This run uses the IHP SG13G2 PDK with a modified .lib file. The gates' delay, capacitance and power values were changed, so the results differ from those of the original IHP SG13G2. The other PDK files (.lef, .gds, wire RC) are unchanged.

<file path="config.mk">
export PLATFORM = ihp-sg13g2
export DESIGN_NAME = rx_decim_front
export DESIGN_NICKNAME = d
export VERILOG_FILES = /design/src/rtl/rx_front_pkg.sv /design/src/rtl/rx_accum_dump.sv /design/src/rtl/rx_decim_front.sv
export SDC_FILE = /design/constraint.sdc
export NUM_CORES = 1
export LEC_CHECK = 0
export BUFFER_PORTS_ARGS = -buffer_cell sg13g2_buf_4
export CAP_MARGIN = 0
export CORE_ASPECT_RATIO = 1.25
export CORE_UTILIZATION = 52
export DETAILED_ROUTE_END_ITERATION = 10
export LIB_FILES = /design/modified/sg13g2_stdcell_typ_1p20V_25C.lib
export PLACE_DENSITY = 0.75
export SETUP_SLACK_MARGIN = 0.2
export SLEW_MARGIN = 20
export SYNTH_ARGS = -nofsm -noshare
export SYNTH_HDL_FRONTEND = slang
export SYNTH_SLANG_ARGS = --single-unit
</file>
<file path="constraint.sdc">
create_clock -name rx_clk -period 3.7 [get_ports rx_clk]
set_clock_uncertainty 0.15 [all_clocks]
set_input_delay 0.37 -clock rx_clk [delete_from_list [all_inputs] [get_ports rx_clk]]
set_output_delay 0.37 -clock rx_clk [all_outputs]
set_load 0.005 [all_outputs]
</file>
<file path="src/rtl/rx_front_pkg.sv">
// Shared widths, settings offsets and the round/shift/saturate helper for the
// rx_decim_front receive path.
package rx_front_pkg;
  localparam int ADC_W     = 12;
  localparam int ACC_W     = 21;
  localparam int OUT_W     = 16;
  localparam int RATE_W    = 8;
  localparam int SHIFT_W   = 4;
  localparam int RATE_OFS  = 0;
  localparam int SHIFT_OFS = 1;

  localparam logic [SHIFT_W-1:0] SHIFT_MAX = 4'd8;
  localparam logic signed [ACC_W:0] SAT_MAX = 22'sd32767;
  localparam logic signed [ACC_W:0] SAT_MIN = -22'sd32768;

  function automatic logic [SHIFT_W-1:0] clamp_shift(input logic [SHIFT_W-1:0] s);
    return (s > SHIFT_MAX) ? SHIFT_MAX : s;
  endfunction

  // One guard bit above the accumulator so the rounding bias cannot wrap.
  function automatic logic [OUT_W-1:0] round_sat(input logic signed [ACC_W-1:0] v,
                                                 input logic [SHIFT_W-1:0]      sh);
    logic signed [ACC_W:0] bias;
    logic signed [ACC_W:0] r;
    bias = '0;
    if (sh != '0) bias = $signed({{ACC_W{1'b0}}, 1'b1} << (sh - 4'd1));
    r = $signed({v[ACC_W-1], v}) + bias;
    r = r >>> sh;
    if (r > SAT_MAX) r = SAT_MAX;
    else if (r < SAT_MIN) r = SAT_MIN;
    return r[OUT_W-1:0];
  endfunction
endpackage

</file>
<file path="src/rtl/rx_accum_dump.sv">
// One channel: input register (with DC removal when RX_DC_OFFSET_EN is defined),
// integrate-and-dump accumulator, and the rounded/saturated output register.
module rx_accum_dump
  import rx_front_pkg::*;
(
  input  logic               rx_clk,
  input  logic               reset_n,
  input  logic               enable,
  input  logic               restart,
  input  logic               acc_en,
  input  logic               dump,
  input  logic               out_en,
  input  logic [SHIFT_W-1:0] shift,
  input  logic [ADC_W-1:0]   x_in,
  output logic [OUT_W-1:0]   ch
);
  logic signed [ADC_W-1:0] x_q, x_d;
  logic signed [ACC_W-1:0] acc_q, acc_d, pre_q, pre_d, xe;
  logic [OUT_W-1:0]        ch_q, ch_d;

`ifdef RX_DC_OFFSET_EN
  logic signed [23:0]    dc_q, dc_d;
  logic signed [ADC_W:0] diff;

  // Leaky estimator: dc_q/4096 tracks the input mean, x_d is the corrected sample.
  always_comb begin
    diff = $signed({x_in[ADC_W-1], x_in}) - $signed({dc_q[23], dc_q[23:12]});
    if (diff > 13'sd2047) x_d = 12'sd2047;
    else if (diff < -13'sd2048) x_d = -12'sd2048;
    else x_d = diff[ADC_W-1:0];
    dc_d = dc_q;
    if (restart) dc_d = '0;
    else if (enable) dc_d = dc_q + $signed({{(24-ADC_W){x_d[ADC_W-1]}}, x_d});
  end

  always_ff @(posedge rx_clk or negedge reset_n) begin
    if (!reset_n) dc_q <= '0;
    else          dc_q <= dc_d;
  end
`else
  logic unused_dc;
  assign unused_dc = enable;
  assign x_d = x_in;
`endif

  always_comb begin
    acc_d = acc_q;
    pre_d = pre_q;
    ch_d  = ch_q;
    xe    = {{(ACC_W-ADC_W){x_q[ADC_W-1]}}, x_q};
    if (restart || !acc_en) begin
      acc_d = '0;
    end else if (dump) begin
      pre_d = acc_q + xe;
      acc_d = '0;
    end else begin
      acc_d = acc_q + xe;
    end
    if (out_en) ch_d = round_sat(pre_q, shift);
  end

  always_ff @(posedge rx_clk or negedge reset_n) begin
    if (!reset_n) begin
      x_q   <= '0;
      acc_q <= '0;
      pre_q <= '0;
      ch_q  <= '0;
    end else begin
      x_q   <= x_d;
      acc_q <= acc_d;
      pre_q <= pre_d;
      ch_q  <= ch_d;
    end
  end

  assign ch = ch_q;
endmodule

</file>
<file path="src/rtl/rx_decim_front.sv">
// Dual-channel ADC decimating front end: settings registers, shared dump counter,
// strobe pipeline and debug bus. DC removal is built in with RX_DC_OFFSET_EN.
module rx_decim_front
  import rx_front_pkg::*;
#(
  parameter logic [6:0]         BASE_ADDR = 7'd8,
  parameter logic [RATE_W-1:0]  RATE_RST  = 8'd0,
  parameter logic [SHIFT_W-1:0] SHIFT_RST = 4'd0
) (
  input  logic             rx_clk,
  input  logic             reset_n,
  input  logic             enable,
  input  logic [ADC_W-1:0] rx_a_a,
  input  logic [ADC_W-1:0] rx_a_b,
  input  logic [6:0]       serial_addr,
  input  logic [31:0]      serial_data,
  input  logic             serial_strobe,
  output logic [OUT_W-1:0] ch_0,
  output logic [OUT_W-1:0] ch_1,
  output logic             rxstrobe,
  output logic [15:0]      debug_bus
);
  localparam logic [6:0] RATE_ADDR  = BASE_ADDR + 7'(RATE_OFS);
  localparam logic [6:0] SHIFT_ADDR = BASE_ADDR + 7'(SHIFT_OFS);

  logic [RATE_W-1:0]  rate_q, rate_d, cnt_q, cnt_d;
  logic [SHIFT_W-1:0] shift_q, shift_d, shift_eff;
  logic               en_q, en_d, dump_q, dump_d, stb_q, stb_d;
  logic               wr_rate, wr_shift, wr_any, dump;
  logic               unused_data;

  assign unused_data = ^serial_data[31:RATE_W];

  // en_q travels with the registered sample so enable gates exactly the samples it covered.
  always_comb begin
    wr_rate  = serial_strobe && (serial_addr == RATE_ADDR);
    wr_shift = serial_strobe && (serial_addr == SHIFT_ADDR);
    wr_any   = wr_rate || wr_shift;
    rate_d   = wr_rate  ? serial_data[RATE_W-1:0]  : rate_q;
    shift_d  = wr_shift ? serial_data[SHIFT_W-1:0] : shift_q;
    en_d     = enable;
    dump     = en_q && (cnt_q == '0) && !wr_any;
    if (wr_any || !en_q || (cnt_q == '0)) cnt_d = rate_d;
    else                                  cnt_d = cnt_q - 8'd1;
    dump_d   = dump;
    stb_d    = dump_q;
  end

  always_ff @(posedge rx_clk or negedge reset_n) begin
    if (!reset_n) begin
      rate_q  <= RATE_RST;
      shift_q <= SHIFT_RST;
      cnt_q   <= '0;
      en_q    <= 1'b0;
      dump_q  <= 1'b0;
      stb_q   <= 1'b0;
    end else begin
      rate_q  <= rate_d;
      shift_q <= shift_d;
      cnt_q   <= cnt_d;
      en_q    <= en_d;
      dump_q  <= dump_d;
      stb_q   <= stb_d;
    end
  end

  assign shift_eff = clamp_shift(shift_q);

  rx_accum_dump u_ch_a (
    .rx_clk  (rx_clk),
    .reset_n (reset_n),
    .enable  (enable),
    .restart (wr_any),
    .acc_en  (en_q),
    .dump    (dump),
    .out_en  (dump_q),
    .shift   (shift_eff),
    .x_in    (rx_a_a),
    .ch      (ch_0)
  );

  rx_accum_dump u_ch_b (
    .rx_clk  (rx_clk),
    .reset_n (reset_n),
    .enable  (enable),
    .restart (wr_any),
    .acc_en  (en_q),
    .dump    (dump),
    .out_en  (dump_q),
    .shift   (shift_eff),
    .x_in    (rx_a_b),
    .ch      (ch_1)
  );

  assign rxstrobe  = stb_q;
  assign debug_bus = {stb_q, enable, cnt_q, shift_q, 2'b00};
endmodule

</file>
<file path="ihp-sg13g2_excerpts/config.mk">
# From ihp-sg13g2/config.mk (excerpt)
# A value set with ?= is a default, which the design's own settings replace.
export DONT_USE_CELLS += \
sg13g2_lgcp_1 \
sg13g2_sighold \
sg13g2_slgcp_1 \
sg13g2_dfrbp_2
export MIN_ROUTING_LAYER    ?= Metal2
export MAX_ROUTING_LAYER    ?= Metal5
</file>
<file path="ihp-sg13g2_excerpts/tech.lef">
# From ihp-sg13g2/lef/sg13g2_tech.lef (excerpt)
LAYER Metal1
  TYPE ROUTING ;
  DIRECTION HORIZONTAL ;
  PITCH 0.42 ;
  WIDTH 0.16 ;
END Metal1
LAYER Metal2
  TYPE ROUTING ;
  DIRECTION VERTICAL ;
  PITCH 0.48 ;
  WIDTH 0.20 ;
END Metal2
LAYER Metal3
  TYPE ROUTING ;
  DIRECTION HORIZONTAL ;
  PITCH 0.42 ;
  WIDTH 0.20 ;
END Metal3
LAYER Metal4
  TYPE ROUTING ;
  DIRECTION VERTICAL ;
  PITCH 0.48 ;
  WIDTH 0.20 ;
END Metal4
LAYER Metal5
  TYPE ROUTING ;
  DIRECTION HORIZONTAL ;
  PITCH 0.42 ;
  WIDTH 0.20 ;
END Metal5
# From ihp-sg13g2/lef/sg13g2_stdcell.lef (excerpt)
SITE CoreSite
  CLASS CORE ;
  SIZE 0.48 BY 3.78 ;
END CoreSite
</file>
<file path="ihp-sg13g2_excerpts/setRC.tcl">
# From ihp-sg13g2/setRC.tcl (excerpt)
# Resistance in kohm and capacitance in pF, per um of wire. Final timing uses extracted values instead.
set_layer_rc -layer Metal2 -resistance 2.53519E-03 -capacitance 1.69121E-04
set_layer_rc -layer Metal3 -resistance 1.54329E-03 -capacitance 1.82832E-04
set_layer_rc -layer Metal4 -resistance 6.31424E-04 -capacitance 1.66454E-04
set_layer_rc -layer Metal5 -resistance 6.84051E-04 -capacitance 8.57431E-05
set_wire_rc -signal -resistance 2.07259E-03 -capacitance 1.73072E-04
set_wire_rc -clock -resistance 2.48603E-03 -capacitance 1.44812E-04
</file>
<file path="ihp-sg13g2_excerpts/modified/cells.lib">
/* modified .lib (not the original values) */
/* Excerpt of the modified library that the flow read. It holds, for a selection of cell families,
   the type with the most instances after synthesis of run 1. Some cells of the worst setup path
   after synthesis of run 1 are included. Delay tables are given for some arcs of that path, cut to
   the rows and columns near its slews and loads. Of an arc's conditions, only those that set its
   delay on the path are kept. Further tables are examples, with their first few index points only.
   Everything else is left out. */
/* /design/modified/sg13g2_stdcell_typ_1p20V_25C.lib (modified) */
library (sg13g2_stdcell_typ_1p20V_25C) {
  delay_model : table_lookup;
  capacitive_load_unit (1,pf);
  leakage_power_unit : "1pW";
  time_unit : "1ns";
  voltage_unit : "1V";
  nom_voltage : 1.2;
  power_lut_template (POWER_7x7ds1) {
    variable_1 : input_transition_time;
    variable_2 : total_output_net_capacitance;
  }
  lu_table_template (TIMING_DELAY_7x7ds1) {
    variable_1 : input_net_transition;
    variable_2 : total_output_net_capacitance;
  }
  power_lut_template (passive_POWER_7x1ds1) {
    variable_1 : input_transition_time;
  }
  cell (sg13g2_a21o_2) {
    area : 14.5152;
    pin (X) {
      direction : "output";
      function : "((A1*A2)+B1)";
      max_capacitance : 0.6;
      timing () {
        related_pin : "A2";
        timing_sense : positive_unate;
        timing_type : combinational;
        when : "!B1";
        cell_rise (TIMING_DELAY_7x7ds1) {
          index_1 ("0.0186, 0.0966");
          index_2 ("0.001, 0.0468");
          values ( \
            "0.112593, 0.20927", \
            "0.155195, 0.25262" \
          );
        }
      }
    }
    pin (A1) {
      direction : "input";
      capacitance : 0.00333354;
    }
    pin (A2) {
      direction : "input";
      capacitance : 0.00332624;
    }
    pin (B1) {
      direction : "input";
      capacitance : 0.00316081;
    }
  }
  cell (sg13g2_a21oi_1) {
    area : 9.072;
    cell_leakage_power : 109.898;
    pin (Y) {
      direction : "output";
      function : "!((A1*A2)+B1)";
      max_capacitance : 0.3;
    }
    pin (A1) {
      direction : "input";
      capacitance : 0.00346601;
    }
    pin (A2) {
      direction : "input";
      capacitance : 0.00350691;
    }
    pin (B1) {
      direction : "input";
      capacitance : 0.00331003;
    }
  }
  cell (sg13g2_and2_1) {
    area : 9.072;
    cell_leakage_power : 165.132;
    pin (X) {
      direction : "output";
      function : "(A*B)";
      max_capacitance : 0.3;
      timing () {
        related_pin : "B";
        timing_sense : positive_unate;
        timing_type : combinational;
        cell_rise (TIMING_DELAY_7x7ds1) {
          index_1 ("0.0186, 0.0966");
          index_2 ("0.001, 0.0234, 0.039");
          values ( \
            "0.0892891, 0.176031, 0.230954", \
            "0.128245, 0.215982, 0.270976" \
          );
        }
      }
    }
    pin (A) {
      direction : "input";
      capacitance : 0.00256799;
    }
    pin (B) {
      direction : "input";
      capacitance : 0.00256148;
    }
  }
  cell (sg13g2_buf_1) {
    area : 7.2576;
    cell_leakage_power : 121.349;
    pin (X) {
      direction : "output";
      function : "A";
      max_capacitance : 0.3;
    }
    pin (A) {
      direction : "input";
      capacitance : 0.00239919;
    }
  }
  cell (sg13g2_buf_2) {
    area : 9.072;
    pin (X) {
      direction : "output";
      function : "A";
      max_capacitance : 0.6;
      timing () {
        related_pin : "A";
        timing_sense : positive_unate;
        timing_type : combinational;
        cell_rise (TIMING_DELAY_7x7ds1) {
          index_1 ("0.0186, 0.0966");
          index_2 ("0.001, 0.0468");
          values ( \
            "0.0571897, 0.128726", \
            "0.0953786, 0.168017" \
          );
        }
      }
    }
    pin (A) {
      direction : "input";
      capacitance : 0.00277642;
    }
  }
  cell (sg13g2_dfrbpq_1) {
    area : 48.9888;
    cell_leakage_power : 714.722;
    pin (Q) {
      direction : "output";
      function : "IQ";
      max_capacitance : 0.3;
      timing () {
        related_pin : "CLK";
        timing_sense : non_unate;
        timing_type : rising_edge;
        cell_rise (TIMING_DELAY_7x7ds1) {
          index_1 ("0.0186, 0.0966");
          index_2 ("0.001, 0.0234");
          values ( \
            "0.301682, 0.427603", \
            "0.374194, 0.501225" \
          );
        }
      }
    }
    pin (CLK) {
      direction : "input";
      capacitance : 0.00387755;
      internal_power () {
        rise_power (passive_POWER_7x1ds1) {
          index_1 ("0.0186, 0.0966");
          values ( \
            "0.0196633, 0.0189757" \
          );
        }
      }
    }
    pin (D) {
      direction : "input";
      capacitance : 0.00198747;
    }
    pin (RESET_B) {
      direction : "input";
      capacitance : 0.00712132;
    }
    ff (IQ,IQN) {
      clear : "RESET_B'";
      clocked_on : "CLK";
      next_state : "D";
    }
  }
  cell (sg13g2_inv_1) {
    area : 5.4432;
    cell_leakage_power : 60.4831;
    pin (Y) {
      direction : "output";
      function : "!(A)";
      max_capacitance : 0.3;
      timing () {
        related_pin : "A";
        timing_sense : negative_unate;
        timing_type : combinational;
        cell_rise (TIMING_DELAY_7x7ds1) {
          index_1 ("0.0186, 0.0966");
          index_2 ("0.001, 0.0234");
          values ( \
            "0.0357826, 0.147721", \
            "0.0693101, 0.221639" \
          );
        }
      }
    }
    pin (A) {
      direction : "input";
      capacitance : 0.00392841;
    }
  }
  cell (sg13g2_mux2_1) {
    area : 18.144;
    cell_leakage_power : 379.362;
    pin (X) {
      direction : "output";
      function : "(!S*A0)+(S*A1)";
      max_capacitance : 0.3;
      timing () {
        related_pin : "A0";
        timing_sense : positive_unate;
        timing_type : combinational;
        cell_rise (TIMING_DELAY_7x7ds1) {
          index_1 ("0.0186, 0.0966");
          index_2 ("0.001, 0.0234");
          values ( \
            "0.0886492, 0.167891", \
            "0.128499, 0.208114" \
          );
        }
      }
    }
    pin (A0) {
      direction : "input";
      capacitance : 0.00280836;
    }
    pin (A1) {
      direction : "input";
      capacitance : 0.00291346;
    }
    pin (S) {
      direction : "input";
      capacitance : 0.00510081;
    }
  }
  cell (sg13g2_nand2_1) {
    area : 7.2576;
    cell_leakage_power : 146.242;
    pin (Y) {
      direction : "output";
      function : "!(A*B)";
      max_capacitance : 0.3;
    }
    pin (A) {
      direction : "input";
      capacitance : 0.00279935;
    }
    pin (B) {
      direction : "input";
      capacitance : 0.00288878;
    }
  }
  cell (sg13g2_nand3_1) {
    area : 9.072;
    pin (Y) {
      direction : "output";
      function : "!(A*B*C)";
      max_capacitance : 0.3;
      timing () {
        related_pin : "C";
        timing_sense : negative_unate;
        timing_type : combinational;
        cell_rise (TIMING_DELAY_7x7ds1) {
          index_1 ("0.174, 0.3294");
          index_2 ("0.001, 0.0234");
          values ( \
            "0.133983, 0.296085", \
            "0.173489, 0.391396" \
          );
        }
      }
    }
    pin (A) {
      direction : "input";
      capacitance : 0.00279338;
    }
    pin (B) {
      direction : "input";
      capacitance : 0.00291921;
    }
    pin (C) {
      direction : "input";
      capacitance : 0.00288979;
    }
  }
  cell (sg13g2_nor2_1) {
    area : 7.2576;
    cell_leakage_power : 101.996;
    pin (Y) {
      direction : "output";
      function : "!(A+B)";
      max_capacitance : 0.3;
      internal_power () {
        related_pin : "B";
        rise_power (POWER_7x7ds1) {
          index_1 ("0.0186, 0.0966");
          index_2 ("0.001, 0.0234, 0.039");
          values ( \
            "0.00251203, 0.00298187, 0.00298469", \
            "0.00241821, 0.00269703, 0.00273697" \
          );
        }
      }
    }
    pin (A) {
      direction : "input";
      capacitance : 0.00425695;
    }
    pin (B) {
      direction : "input";
      capacitance : 0.00408668;
    }
  }
  cell (sg13g2_nor4_2) {
    area : 21.7728;
    pin (Y) {
      direction : "output";
      function : "!(A+B+C+D)";
      max_capacitance : 0.6;
      timing () {
        related_pin : "C";
        timing_sense : negative_unate;
        timing_type : combinational;
        cell_rise (TIMING_DELAY_7x7ds1) {
          index_1 ("0.0186, 0.0966");
          index_2 ("0.001, 0.0468");
          values ( \
            "0.113447, 0.454467", \
            "0.142805, 0.48686" \
          );
        }
      }
    }
    pin (A) {
      direction : "input";
      capacitance : 0.00806243;
    }
    pin (B) {
      direction : "input";
      capacitance : 0.00800402;
    }
    pin (C) {
      direction : "input";
      capacitance : 0.00794088;
    }
    pin (D) {
      direction : "input";
      capacitance : 0.00774756;
    }
  }
  cell (sg13g2_o21ai_1) {
    area : 9.072;
    cell_leakage_power : 214.022;
    pin (Y) {
      direction : "output";
      function : "!((A1+A2)*B1)";
      max_capacitance : 0.3;
      timing () {
        related_pin : "B1";
        timing_sense : negative_unate;
        timing_type : combinational;
        when : "(!A1 * A2)";
        cell_rise (TIMING_DELAY_7x7ds1) {
          index_1 ("0.0186, 0.0966, 0.174");
          index_2 ("0.001, 0.0234, 0.039");
          values ( \
            "0.0306672, 0.12152, 0.182697", \
            "0.0584906, 0.17229, 0.234797", \
            "0.0731394, 0.214636, 0.282264" \
          );
        }
      }
      internal_power () {
        related_pin : "B1";
        rise_power (POWER_7x7ds1) {
          index_1 ("0.0186, 0.0966, 0.174");
          index_2 ("0.001, 0.0234");
          values ( \
            "0.00255469, 0.00332939", \
            "0.00232333, 0.00297335", \
            "0.00254701, 0.00275514" \
          );
        }
      }
    }
    pin (A1) {
      direction : "input";
      capacitance : 0.00424815;
    }
    pin (A2) {
      direction : "input";
      capacitance : 0.00420916;
    }
    pin (B1) {
      direction : "input";
      capacitance : 0.00404413;
    }
  }
  cell (sg13g2_or2_1) {
    area : 9.072;
    cell_leakage_power : 173.491;
    pin (X) {
      direction : "output";
      function : "(A+B)";
      max_capacitance : 0.3;
    }
    pin (A) {
      direction : "input";
      capacitance : 0.00271563;
    }
    pin (B) {
      direction : "input";
      capacitance : 0.00252683;
    }
  }
  cell (sg13g2_or3_1) {
    area : 12.7008;
    pin (X) {
      direction : "output";
      function : "(A+B+C)";
      max_capacitance : 0.3;
      timing () {
        related_pin : "A";
        timing_sense : positive_unate;
        timing_type : combinational;
        cell_fall (TIMING_DELAY_7x7ds1) {
          index_1 ("0.0966, 0.174, 0.3294");
          index_2 ("0.001, 0.0234, 0.039");
          values ( \
            "0.283152, 0.416077, 0.483745", \
            "0.316524, 0.451543, 0.519279", \
            "0.365721, 0.506447, 0.574997" \
          );
        }
      }
    }
    pin (A) {
      direction : "input";
      capacitance : 0.00285365;
    }
    pin (B) {
      direction : "input";
      capacitance : 0.00278039;
    }
    pin (C) {
      direction : "input";
      capacitance : 0.00264339;
    }
  }
  cell (sg13g2_tielo) {
    area : 7.2576;
    cell_leakage_power : 90.8214;
    pin (L_LO) {
      direction : "output";
      function : "0";
    }
  }
  cell (sg13g2_xnor2_1) {
    area : 14.5152;
    cell_leakage_power : 334.999;
    pin (Y) {
      direction : "output";
      function : "!(A^B)";
      max_capacitance : 0.3;
      timing () {
        related_pin : "A";
        timing_sense : non_unate;
        timing_type : combinational;
        cell_rise (TIMING_DELAY_7x7ds1) {
          index_1 ("0.0186, 0.0966, 0.174");
          index_2 ("0.001, 0.0234");
          values ( \
            "0.0728908, 0.249796", \
            "0.109797, 0.292901", \
            "0.132723, 0.330132" \
          );
        }
      }
    }
    pin (A) {
      direction : "input";
      capacitance : 0.00775807;
    }
    pin (B) {
      direction : "input";
      capacitance : 0.00702187;
    }
  }
}
</file>
(results with the modified .lib)
== After elaboration in Yosys (flattened, before gate mapping) ==
Cells that the tools add are included.

* Multiplexer cells: 13
* Shift-type cells: 3
* Bitwise logic cells: 1
* Add/subtract/negate cells: 6
* Equality and inequality tests: 2
* $lt $le $gt $ge: 5
* Reductions and logical operators: 12

{| class="wikitable"
|+ Operators with widths
! cell !! count
|-
| $mux 21 || 4
|-
| $mux 16 || 4
|-
| $add 21x22->22 || 2
|-
| $gt 22x16->1 const B || 2
|-
| $lt 22x16->1 const B || 2
|-
| $mux 22 || 2
|-
| $sshr 22x4->22 || 2
|-
| $add 21x12->21 || 2
|-
| $shl 1x4->22 const A || 1
|-
| $mux 8 || 2
|-
| $eq 7x4->1 const B || 2
|-
| $logic_not 8->1 || 1
|-
| $sub 8x1->8 const B || 1
|-
| $gt 4x4->1 const B || 1
|-
| $logic_and 1x1->1 || 4
|-
| $mux 4 || 1
|-
| $reduce_bool 4->1 || 1
|-
| $sub 4x1->4 const B || 1
|-
| $logic_or 1x1->1 || 3
|-
| $logic_not 1->1 || 2
|-
| $reduce_and 2->1 || 1
|-
| $not 1->1 || 1
|}

* Output and inout bits: 49
* Register bits after elaboration: 163

== Depth between registers and ports, before layout ==
Gate-level depths: netlist of run 1.

* Depth after elaboration: 11
* Mapped depth: 17

== Modules after synthesis ==
Synthesis of run 1 repeated with hierarchy kept, for this count alone.

* Cell total of the unflattened synthesis: 1508
* Area, all modules: 22185.1 um2

{| class="wikitable"
|+ Modules (own cells, without submodules)
! module !! instances !! area each (um2) !! cells an instance !! seq. area each (um2)
|-
| rx_accum_dump || 2 || 10136.4 || 710 || 3429.2
|-
| rx_decim_front || 1 || 1912.3 || 88 || 1126.7
|}

== Worst setup path before layout of run 1 ==
Ideal clock, no wire load.

* Path type: register to register
* From: reg shift_q[0]
* To: reg u_ch_b.ch_q[10], in the netlist u_ch_b.ch[10]
* Arrival: 3152 ps
* Data required time: 3292 ps
* Setup slack: 140 ps
* Buffers on the path: 3
* Cell stages (with the launch flop): 15
* Cell sequence: dfrbpq_1 > buf_8 > and2_1 > buf_2 > a21o_2 > nand4_1 > buf_4 > nor4_2 > o21ai_1 > nand3_1 > nand4_1 > a221oi_1 > a21oi_1 > or3_1 > o21ai_1

* Cells in the longest elaborated chain, start to end: 11
* Elaborated cells between the ends (all ways): 13
* Those cells by class: add/sub: 2; order compare: 3; shift: 2; mux: 5; reduce/logical: 1

{| class="wikitable"
|+ RTL lines
! what !! RTL line !! RTL
|-
| start: declaration || rx_decim_front.sv:27 || <nowiki>logic [SHIFT_W-1:0] shift_q, shift_d, shift_eff;</nowiki>
|-
| start signal: assignment || rx_decim_front.sv:59 || <nowiki>shift_q <= shift_d;</nowiki>
|-
| $gt 4x4->1 || rx_front_pkg.sv:17 || <nowiki>return (s > SHIFT_MAX) ? SHIFT_MAX : s;</nowiki>
|-
| $mux 4 (*) || rx_front_pkg.sv:17 ||
|-
| $sub 4x1->4 || rx_front_pkg.sv:26 || <nowiki>if (sh != '0) bias = $signed({{ACC_W{1'b0}}, 1'b1} << (sh - 4'd1));</nowiki>
|-
| $shl 1x4->22 || rx_front_pkg.sv:26 ||
|-
| $mux 22 || rx_front_pkg.sv:26 ||
|-
| $mux 22 || rx_accum_dump.sv:59 || <nowiki>if (out_en) ch_d = round_sat(pre_q, shift);</nowiki>
|-
| $add 21x22->22 || rx_front_pkg.sv:27 || <nowiki>r = $signed({v[ACC_W-1], v}) + bias;</nowiki>
|-
| $sshr 22x4->22 (*) || rx_front_pkg.sv:28 || <nowiki>r = r >>> sh;</nowiki>
|-
| $lt 22x16->1 || rx_front_pkg.sv:30 || <nowiki>else if (r < SAT_MIN) r = SAT_MIN;</nowiki>
|-
| $mux 16 || rx_front_pkg.sv:30 ||
|-
| $mux 16 (*) || rx_front_pkg.sv:29 || <nowiki>if (r > SAT_MAX) r = SAT_MAX;</nowiki>
|-
| end signal: assignment || rx_accum_dump.sv:72 || <nowiki>ch_q <= ch_d;</nowiki>
|-
| end: declaration || rx_accum_dump.sv:19 || <nowiki>logic [OUT_W-1:0] ch_q, ch_d;</nowiki>
|}

Mark *: on every way between the ends. The rest lies on a longest branch, timed or not. The select of a mux whose other input is x is not followed.
A chain may end at the register's enable or synchronous reset.

== Worst setup path after layout of run 1 ==
* From: reg shift_q[0]
* To: reg u_ch_a.ch_q[0], in the netlist u_ch_a.ch[0]

* Cells in the longest elaborated chain, start to end: 11
* Elaborated cells between the ends (all ways): 13
* Those cells by class: add/sub: 2; order compare: 3; shift: 2; mux: 5; reduce/logical: 1

{| class="wikitable"
|+ RTL lines
! what !! RTL line
|-
| $gt 4x4->1 || rx_front_pkg.sv:17
|-
| $mux 4 (*) || rx_front_pkg.sv:17
|-
| $sub 4x1->4 || rx_front_pkg.sv:26
|-
| $shl 1x4->22 || rx_front_pkg.sv:26
|-
| $mux 22 || rx_front_pkg.sv:26
|-
| $mux 22 || rx_accum_dump.sv:59
|-
| $add 21x22->22 || rx_front_pkg.sv:27
|-
| $sshr 22x4->22 (*) || rx_front_pkg.sv:28
|-
| $lt 22x16->1 || rx_front_pkg.sv:30
|-
| $mux 16 || rx_front_pkg.sv:30
|-
| $mux 16 (*) || rx_front_pkg.sv:29
|-
| end signal: assignment || rx_accum_dump.sv:72
|-
| end: declaration || rx_accum_dump.sv:19
|}

Marked as above.

== Use of the excerpt's cells after synthesis of run 1 ==
{| class="wikitable"
|+ Instances and area
! cell !! count !! area of all instances (um2)
|-
| dfrbpq_1 || 163 || 7985.2
|-
| nor2_1 || 152 || 1103.2
|-
| nand2_1 || 145 || 1052.4
|-
| o21ai_1 || 137 || 1242.9
|-
| buf_1 || 121 || 878.2
|-
| a21oi_1 || 91 || 825.6
|-
| xnor2_1 || 66 || 958.0
|-
| inv_1 || 63 || 342.9
|-
| mux2_1 || 48 || 870.9
|-
| nand3_1 || 47 || 426.4
|-
| and2_1 || 46 || 417.3
|-
| or2_1 || 36 || 326.6
|-
| or3_1 || 8 || 101.6
|-
| buf_2 || 8 || 72.6
|-
| nor4_2 || 2 || 43.5
|-
| a21o_2 || 2 || 29.0
|-
| tielo || 1 || 7.3
|-
| types not in the excerpt (21) || 362 || 4307.8
|-
| total || 1498 || 20991.2
|}

== Worst setup path after synthesis of run 1, arc by arc ==
Ideal clock, no wire load.

* Path type: register to register
* Launch clock arrival: 0.0000 ns

{| class="wikitable"
|+ Arc by arc
! cell !! arc !! edges !! input slew (ns) !! fanout !! load (pF) !! arc delay (ns)
|-
| dfrbpq_1 || CLK->Q || rise->rise || 0.0000 || 3 || 0.0164 || 0.3710
|-
| buf_8 || A->X || rise->rise || 0.1474 || 10 || 0.0362 || 0.1266
|-
| and2_1 || B->X || rise->rise || 0.0378 || 1 || 0.0028 || 0.1059
|-
| buf_2 || A->X || rise->rise || 0.0331 || 6 || 0.0196 || 0.0933
|-
| a21o_2 || A2->X || rise->rise || 0.0525 || 2 || 0.0066 || 0.1430
|-
| nand4_1 || C->Y || rise->fall || 0.0430 || 1 || 0.0038 || 0.1847
|-
| buf_4 || A->X || fall->fall || 0.1648 || 7 || 0.0277 || 0.1438
|-
| nor4_2 || C->Y || fall->rise || 0.0418 || 8 || 0.0344 || 0.3714
|-
| o21ai_1 || A1->Y || rise->fall || 0.4259 || 5 || 0.0187 || 0.2861
|-
| nand3_1 || C->Y || fall->rise || 0.2070 || 3 || 0.0086 || 0.2018
|-
| nand4_1 || C->Y || rise->fall || 0.1508 || 3 || 0.0090 || 0.3121
|-
| a221oi_1 || B1->Y || fall->rise || 0.2533 || 2 || 0.0069 || 0.2682
|-
| a21oi_1 || A2->Y || rise->fall || 0.2056 || 3 || 0.0098 || 0.1812
|-
| or3_1 || A->X || fall->fall || 0.1210 || 1 || 0.0039 || 0.3111
|-
| o21ai_1 || B1->Y || fall->rise || 0.0664 || 1 || 0.0020 || 0.0523
|}

* Arrival: 3.1524 ns
* Data required time: 3.2921 ns
* Setup slack: 0.1397 ns

(results with the modified .lib)
==> results of run 1 <==
logic make-up (layout without fill, tap and decap cells):
group	after synthesis	in the layout
muxes	49	49
other	1	2
AOI/OAI and AO/OA	349	349
and+or+nand+nor	640	640
xor gates and xnor gates	93	93
buffers and inverters	203	570
DFF	163	163
routing by layer:
metal / vias up / GRT usage, %
Metal1: 6046 / -
Metal2: 5461 / 27.43
Metal3: 607 / 16.33
Metal4: 12 / 0.3682
Metal5: - / 0
power groups by stage:
stage	Sequential (mW)	Combinational [mW]	Clock [mW]
final	5.96	4.17	3.16
after CTS	5.96	4.04	3.17
after detailed placement	5.99	3.85	0
after global routing	6.02	4.50	3.26
after floorplan	5.86	2.83	0
after global placement	5.97	3.78	0
layout make-up:
class	count	area (um2)
clock buffer	53	1555
fill	1992	13980
inverter	63	342.9
multi-input combinational	1131	11640
sequential	163	7994
tie	2	14.52
timing repair buffer	454	4404
synth_stat cells (8+ instances only):
cell type / instances
nand4_1: 23
nor2_1: 152
or3_1: 8
buf_1: 121
a21oi_1: 91
or2_1: 36
a221oi_1: 47
and3_1: 15
nand2b_1: 35
nand3b_1: 8
buf_2: 8
xor2_1: 27
nand2_1: 145
xnor2_1: 66
and2_1: 46
nor4_1: 25
a21o_1: 33
dfrbpq_1: 163
o21ai_1: 137
nand3_1: 47
inv_1: 63
nor2b_1: 24
mux2_1: 48
or4_1: 11
nor3_1: 50
and4_1: 9
a22oi_1: 38
worst paths after layout:
check                      slack (ns)            from                to  depth (start not counted)
min in group asynchronous        0.20         reset_n  u_ch_a.pre_q[10]                          1
max in group asynchronous        2.16         reset_n         rate_q[4]                          5
hold / removal                    0.1  serial_data[0]        shift_q[0]                          3
setup reg to reg                -0.14      shift_q[0]      u_ch_a.ch[0]                         37
hold reg to reg                  0.40       rate_q[1]         rate_q[1]                          1
setup / recovery                -0.14      shift_q[0]      u_ch_a.ch[0]                         37
stage by stage:
stage	cell area, um2	hold slack [ns]	utilization, %	worst slack (ns)	total power, mW
5_1_grt	25950	0.06630	65.00	-0.3000	13.77
3_3_place_gp	23100	0.3485	57.86	0.02608	9.749
2_1_floorplan	21010	0.2683	-	0.1869	8.691
3_5_place_dp	23100	0.3486	57.86	-0.03697	9.837
6_report	25950	0.09604	65.00	-0.1412	13.29
4_1_cts	25670	0.06410	64.28	0.1776	13.16
critical path, delay by kind of cell (launching register included):
family	cells	cell delay, ns
AOI/OAI and AO/OA	4	0.50
buffers and inverters	31	2.29
DFF	1	0.40
and+or+nand+nor	2	0.28
sequential cells by signal (all words and copies together), names as in the netlist:
register      count
u_ch_a.acc_q     21
u_ch_a.pre_q     21
u_ch_b.acc_q     21
u_ch_b.pre_q     21
u_ch_a.ch        16
u_ch_b.ch        16
u_ch_a.x_q       12
u_ch_b.x_q       12
cnt_q             8
rate_q            8
shift_q           4
dump_q            1
en_q              1
rxstrobe          1
timing repair:
| action | in CTS | in global routing |
|---|---|---|
| setup buffers | 60 | 21 |
| gates cloned | 0 | 0 |
| hold endpoints to repair | 25 | 0 |
| endpoints found under the setup margin | 30 | 49 |
| hold buffers | 25 | 0 |
| pin swaps | 36 | 30 |
| gates resized for setup | 31 | 33 |
==> summary.txt, run 1 <==
Power and ir drop
  – Seq pwr share: between 40% and 50%
  – Peak supply drop: 15.57 mV
  – Gate power share: approximately a third
  – Leak: about 1600 nW
  – Clock share of power: 23.7%
  – PD cells: 512.2 nW/um2
  – Switching share of power: between 20% and 30%
  – Internal Power: 10.42 mW
  – NetSw: 2.876 mW

Synthesis
  – Xor and xnor area share after synthesis: 6.431%
  – Ys flop type: dfrbpq_1
  – Post-synthesis compound-gate area fraction: about 17%
  – Main combinational cell family by area after synthesis: simple AND/OR/NAND/NOR gates
  – Yosys reg bits: ~160
  – Simple-Gate Fraction of Synth Area: 26.75%
  – Top cells by area, synth: dfrbpq_1, o21ai_1, nor2_1
  – Leading area contributor after synthesis: dfrbpq_1
  – Register area share after synthesis: 38.04%
  – Netlist cell types: 38
  – Avg Cell Area, Syn: 14.01 um2
  – Cell area after synthesis: 20990 um2
  – Post-Syn Instances: around 1500
  – Top cell type's share of synthesized area: about two fifths
  – Mux cell area share after synthesis: roughly 4.3%
  – Yosys warns: 1

Clocking
  – Sink Count: 163
  – # H-tree levels: 5
  – Clk slew on worst S/H paths: ~0.04 ns
  – Total CTS buffers: 49
  – CTS tree: built
  – Longest Clk Path Bufs: 3
  – Clk Latency, worst-skew pair: 0.39 ns
  – Clock Tree Root: buf_8

STA
  – Max-slew violations: 0
  – Fin crit share: 103.8%
  – RSZ-0062 raised after global routing: true
  – Fmax: 0.2603 GHz
  – Fin. Hold Viols: 0
  – TNS Setup: -0.1412 ns
  – Rel. slew slack: 72.82%
  – Max-fanout violation count: 1
  – Final Setup Violations: 1
  – Worst Max-Slew Pin Slew: 0.6816 ns
  – Worst setup margin: -0.1412 ns
  – Post-layout min period: 3.841 ns

Drt
  – Routed length on Metal2: approximately 23000 um
  – Overall routed net length: 46220 um
  – DR vias: roughly 12000
  – Wire per inst: 24.77 um
  – First-pass detailed-route iteration total: 5
  – DRT antenna net count: 0
  – DR WL Metal4: 3576 um
  – Initial DRC count: 1028
  – DR WL Metal3: 19520 um
  – DRC errors left: 0
  – Top routing layer used: Metal5
  – Vias per std cell: 6.498

Critical path
  – CP endpoint kind: register
  – Worst endpoint required time: between 3 and 4 ns
  – Worst setup SP type: register
  – CP most frequent cell: buf_1
  – Arr. time, crit path: 3.86 ns
  – Worst path slowest cell: dfrbpq_2
  – CP Max Fanout: 5
  – Slowest Stage Delay on Critical Path: 0.40 ns
  – Setup Crit Path Kind: reg -> reg

Global routing
  – First-pass GRT wire length: 72450 um
  – GRT overflow: 0
  – Vias in the first global route: 11424
  – GRT Overall Usage: 10.80%
  – Initial antenna violation count: 0
  – Largest net degree at the start of global routing: 17

Floorplan
  – Row cnt: 59
  – IO Pins: between 100 and 150
  – Core footprint: roughly 40000 um2
  – Starting density of the core: 52.57%
  – Die Wd: 214.7 um
  – N_taps: 0
  – DIE HEIGHT: 259.6 um
  – Die area: 55750 um2

Status
  – Status: complete, but fails checks
  – Failing checks: max-fanout violations, negative setup slack

Placed design
  – Final RePlAce weighted congestion: 0.5423
  – Cells after DPL: 1707
  – Hpwl dp: 34800 um
  – Port bufs: 89

Finish
  – Commonest non-fill, non-tap cell in the layout: buf_1
  – Ant. Diodes: 0
  – Most frequent cells in the layout: buf_1, dfrbpq_1, nor2_1
  – Share of cells above drive strength 1: 12.59%
  – Synth-to-layout area growth: 23.63%
  – Post-Layout Cell Count: 1866
  – # nets final: 1931

Worst hold path
  – Hold crit path type: in -> reg

Run
  – Max Cap Violations: 0
No activity file was read; power rests on OpenSTA's default activity.
==> run 2: changes to the inputs <==
--- a/config.mk
+++ b/config.mk
@@ -13,6 +13,7 @@
 export LIB_FILES = /design/modified/sg13g2_stdcell_typ_1p20V_25C.lib
 export PLACE_DENSITY = 0.75
 export SETUP_SLACK_MARGIN = 0.2
+export SKIP_CTS_REPAIR_TIMING = 1
 export SLEW_MARGIN = 20
 export SYNTH_ARGS = -nofsm -noshare
 export SYNTH_HDL_FRONTEND = slang
(results with the modified .lib)
==> run 2 against run 1 <==
Against the previous run:
- the run ends with max-fanout violations unresolved
- combinational power down 2%
- worst setup slack better by 0.17 ns
- design area shrank 0.80%
- core utilization is 0.52 points lower
- largest power group unchanged
- sequential cell count did not move
- global-route usage shrank 0.46 points
==> summary.txt, run 2 (synthesized netlist as in run 1, its figures left out) <==
Global routing
  – GRT overflow: 0 (unchanged)
  – Largest net degree at the start of global routing: 17 (unchanged)
  – Vias in the first global route: 11061 (-3.2%)
  – First-pass GRT wire length: 69440 um (-4.2%)
  – GRT Overall Usage: 10.34% (-0.46 points)
  – Initial antenna violation count: 0 (unchanged)

Worst hold path
  – Hold path cells: 3 (unchanged)
  – Worst Hold End: shift_q[0]
  – Worst hold start: serial_data[0]
  – Hold crit path type: in -> reg

Floorplan
  – Die Wd: 214.7 um (unchanged)
  – Core footprint: 39930 um2 (unchanged)
  – DIE HEIGHT: 259.6 um (unchanged)
  – Die area: 55750 um2 (unchanged)
  – Row cnt: 59 (unchanged)
  – N_taps: 0 (unchanged)
  – Starting density of the core: 52.57% (unchanged)
  – IO Pins: 116 (unchanged)

Drt
  – Routed length on Metal2: 22800 um (-1.1%)
  – DRC errors left: 0 (unchanged)
  – DRT antenna net count: 0 (unchanged)
  – Vias per std cell: 6.503 (about the same)
  – DR WL Metal4: 2898 um (-19%)
  – First-pass detailed-route iteration total: 5 (unchanged)
  – Overall routed net length: 45220 um (-2.2%)
  – DR vias: 11926 (-1.6%)
  – Wire per inst: 24.65 um (-0.46%)
  – DR WL Metal3: 19520 um (about the same)
  – Initial DRC count: 965 (-6.1%)

Critical path
  – CP Max Fanout: 8 (+3)
  – Arr. time, crit path: 3.62 ns (-0.24 ns)
  – Worst reg-to-reg path cell count: 17 (-54%)
  – Worst reg2reg path endpoint: u_ch_a.ch[8]
  – R2R setup slack: 0.03 ns (+0.17 ns)
  – Worst setup SP type: register
  – CP endpoint kind: register
  – Setup Crit Path Kind: reg -> reg
  – Reg-to-reg startpoint: shift_q[0]
  – Worst endpoint required time: 3.65 ns (-0.07 ns)

Clocking
  – Sink Count: 163 (unchanged)
  – Total CTS buffers: 49 (unchanged)
  – Longest Clk Path Bufs: 3 (unchanged)
  – Clk slew on worst S/H paths: 0.03 ns (about the same)
  – CTS tree: built
  – Clock Tree Root: buf_8
  – Clk Latency, worst-skew pair: 0.39 ns (about the same)
  – # H-tree levels: 5 (unchanged)

Finish
  – Commonest non-fill, non-tap cell in the layout: buf_1
  – Most frequent cells in the layout: buf_1, dfrbpq_1, nor2_1
  – # nets final: 1899 (-1.7%)
  – Final Cell Area: 25750 um2 (-0.80%)
  – Share of cells above drive strength 1: 13.03% (+0.44 points)
  – Ant. Diodes: 0 (unchanged)
  – Final core occ: 64.48% (-0.52 points)
  – Synth-to-layout area growth: 22.64%

Power and ir drop
  – Internal Power: 10.36 mW (-0.54%)
  – Peak supply drop: 14.89 mV (-4.4%)
  – Seq pwr share: 45.2% (+0.3 points)
  – Gate power share: 31.0% (-0.4 points)
  – Switching share of power: 21.50% (-0.13 points)
  – NetSw: 2.838 mW (-1.3%)
  – Leak: 1564 nW (+0.63%)
  – Clock share of power: 23.8% (about the same)
  – PD cells: 512.7 nW/um2 (about the same)

Placed design
  – Placed cell area: 23100 um2 (unchanged)
  – Port bufs: 89 (unchanged)
  – Hpwl dp: 34800 um (unchanged)
  – Final RePlAce weighted congestion: 0.5423 (unchanged)
  – Pre-CTS setup slack: -0.03697 ns (unchanged)

Status
  – Status: complete, but fails checks
  – Failing checks: max-fanout violations

STA
  – Fin crit share: 99.20% (-4.6 points)
  – Max-slew violations: 0 (unchanged)
  – Rel. slew slack: 72.95% (+0.13 points)
  – Final Setup Violations: 0 (-1)
  – Fmax: 0.2725 GHz (+4.7%)
  – RSZ-0062 raised after global routing: true
  – Hold WS: 0.09842 ns (+0.002376 ns)
  – Fin. Hold Viols: 0 (unchanged)
  – Worst Max-Slew Pin Slew: 0.6783 ns (-0.003295 ns)
  – Worst setup margin: 0.02962 ns (+0.1708 ns)
  – Post-layout min period: 3.670 ns (-0.1708 ns)
  – Max-fanout violation count: 1 (unchanged)

Run
  – Max Cap Violations: 0 (unchanged)
## run 2: cell types whose count changed in the layout (fill, tap and decap cells not counted), sizes merged
cell / before / now
buf: 482 / 450
## run 2: worst max path at each step
stage / start / end / slack, ns / cells past startpoint
after global placement: shift_q[0] / u_ch_b.ch[0] / 0.03 / 13
final: shift_q[0] / u_ch_a.ch[8] / 0.03 / 17
after CTS: shift_q[3] / u_ch_a.ch[12] / -0.08 / 16
after floorplan: shift_q[0] / u_ch_b.ch[0] / 0.19 / 15
after detailed placement: shift_q[3] / u_ch_a.ch[12] / -0.04 / 16
after global routing: shift_q[0] / u_ch_a.ch[8] / -0.11 / 17
## run 2: power groups by stage
stage,clock network [mW],logic (mW),registers [mW]
2_1_floorplan,0,2.83,5.86
3_3_place_gp,0,3.78,5.97
3_5_place_dp,0,3.85,5.99
4_1_cts,3.17,3.86,5.96
5_1_grt,3.25,4.41,6.02
6_report,3.15,4.09,5.96
## run 2: metal layers
layer,up-vias,track usage [%],part of all wire (%)
Metal1,5982,-,-
Metal2,5408,25.75,50
Metal5,-,0,0
Metal3,536,16.22,43
Metal4,0,0.1534,6.4
## run 2: cell type report
type,instances,area [um2]
tie cells,2,14.52
inverters,63,342.9
repair buffers,422,4150
flip-flops and latches,163,7994
multi-input cells,1131,11690
fillers,2027,14180
clock buffers,53,1555
## run 2: worst max-delay path: stages (launching register included)
cell and delay, ns:
dfrbpq_2 0.48, nand3_1 0.23, buf_2 0.13, nand2_2 0.07
a221oi_1 0.11, buf_2 0.13, buf_1 0.10, or4_1 0.41
buf_2 0.14, a21o_2 0.20, a221oi_1 0.19, nand2b_1 0.18
and3_1 0.17, a221oi_1 0.26, buf_2 0.19, buf_1 0.10
nand2_2 0.08, o21ai_1 0.07
## run 2: stage by stage
stage	power, mW	cells	setup TNS (ns)
finish	13.20	1834	0
global route	13.68	1834	-1.118
CTS	12.99	1760	-0.8971
floorplan	8.691	1499	0
global placement	9.749	1707	0
detailed placement	9.837	1707	-0.3306
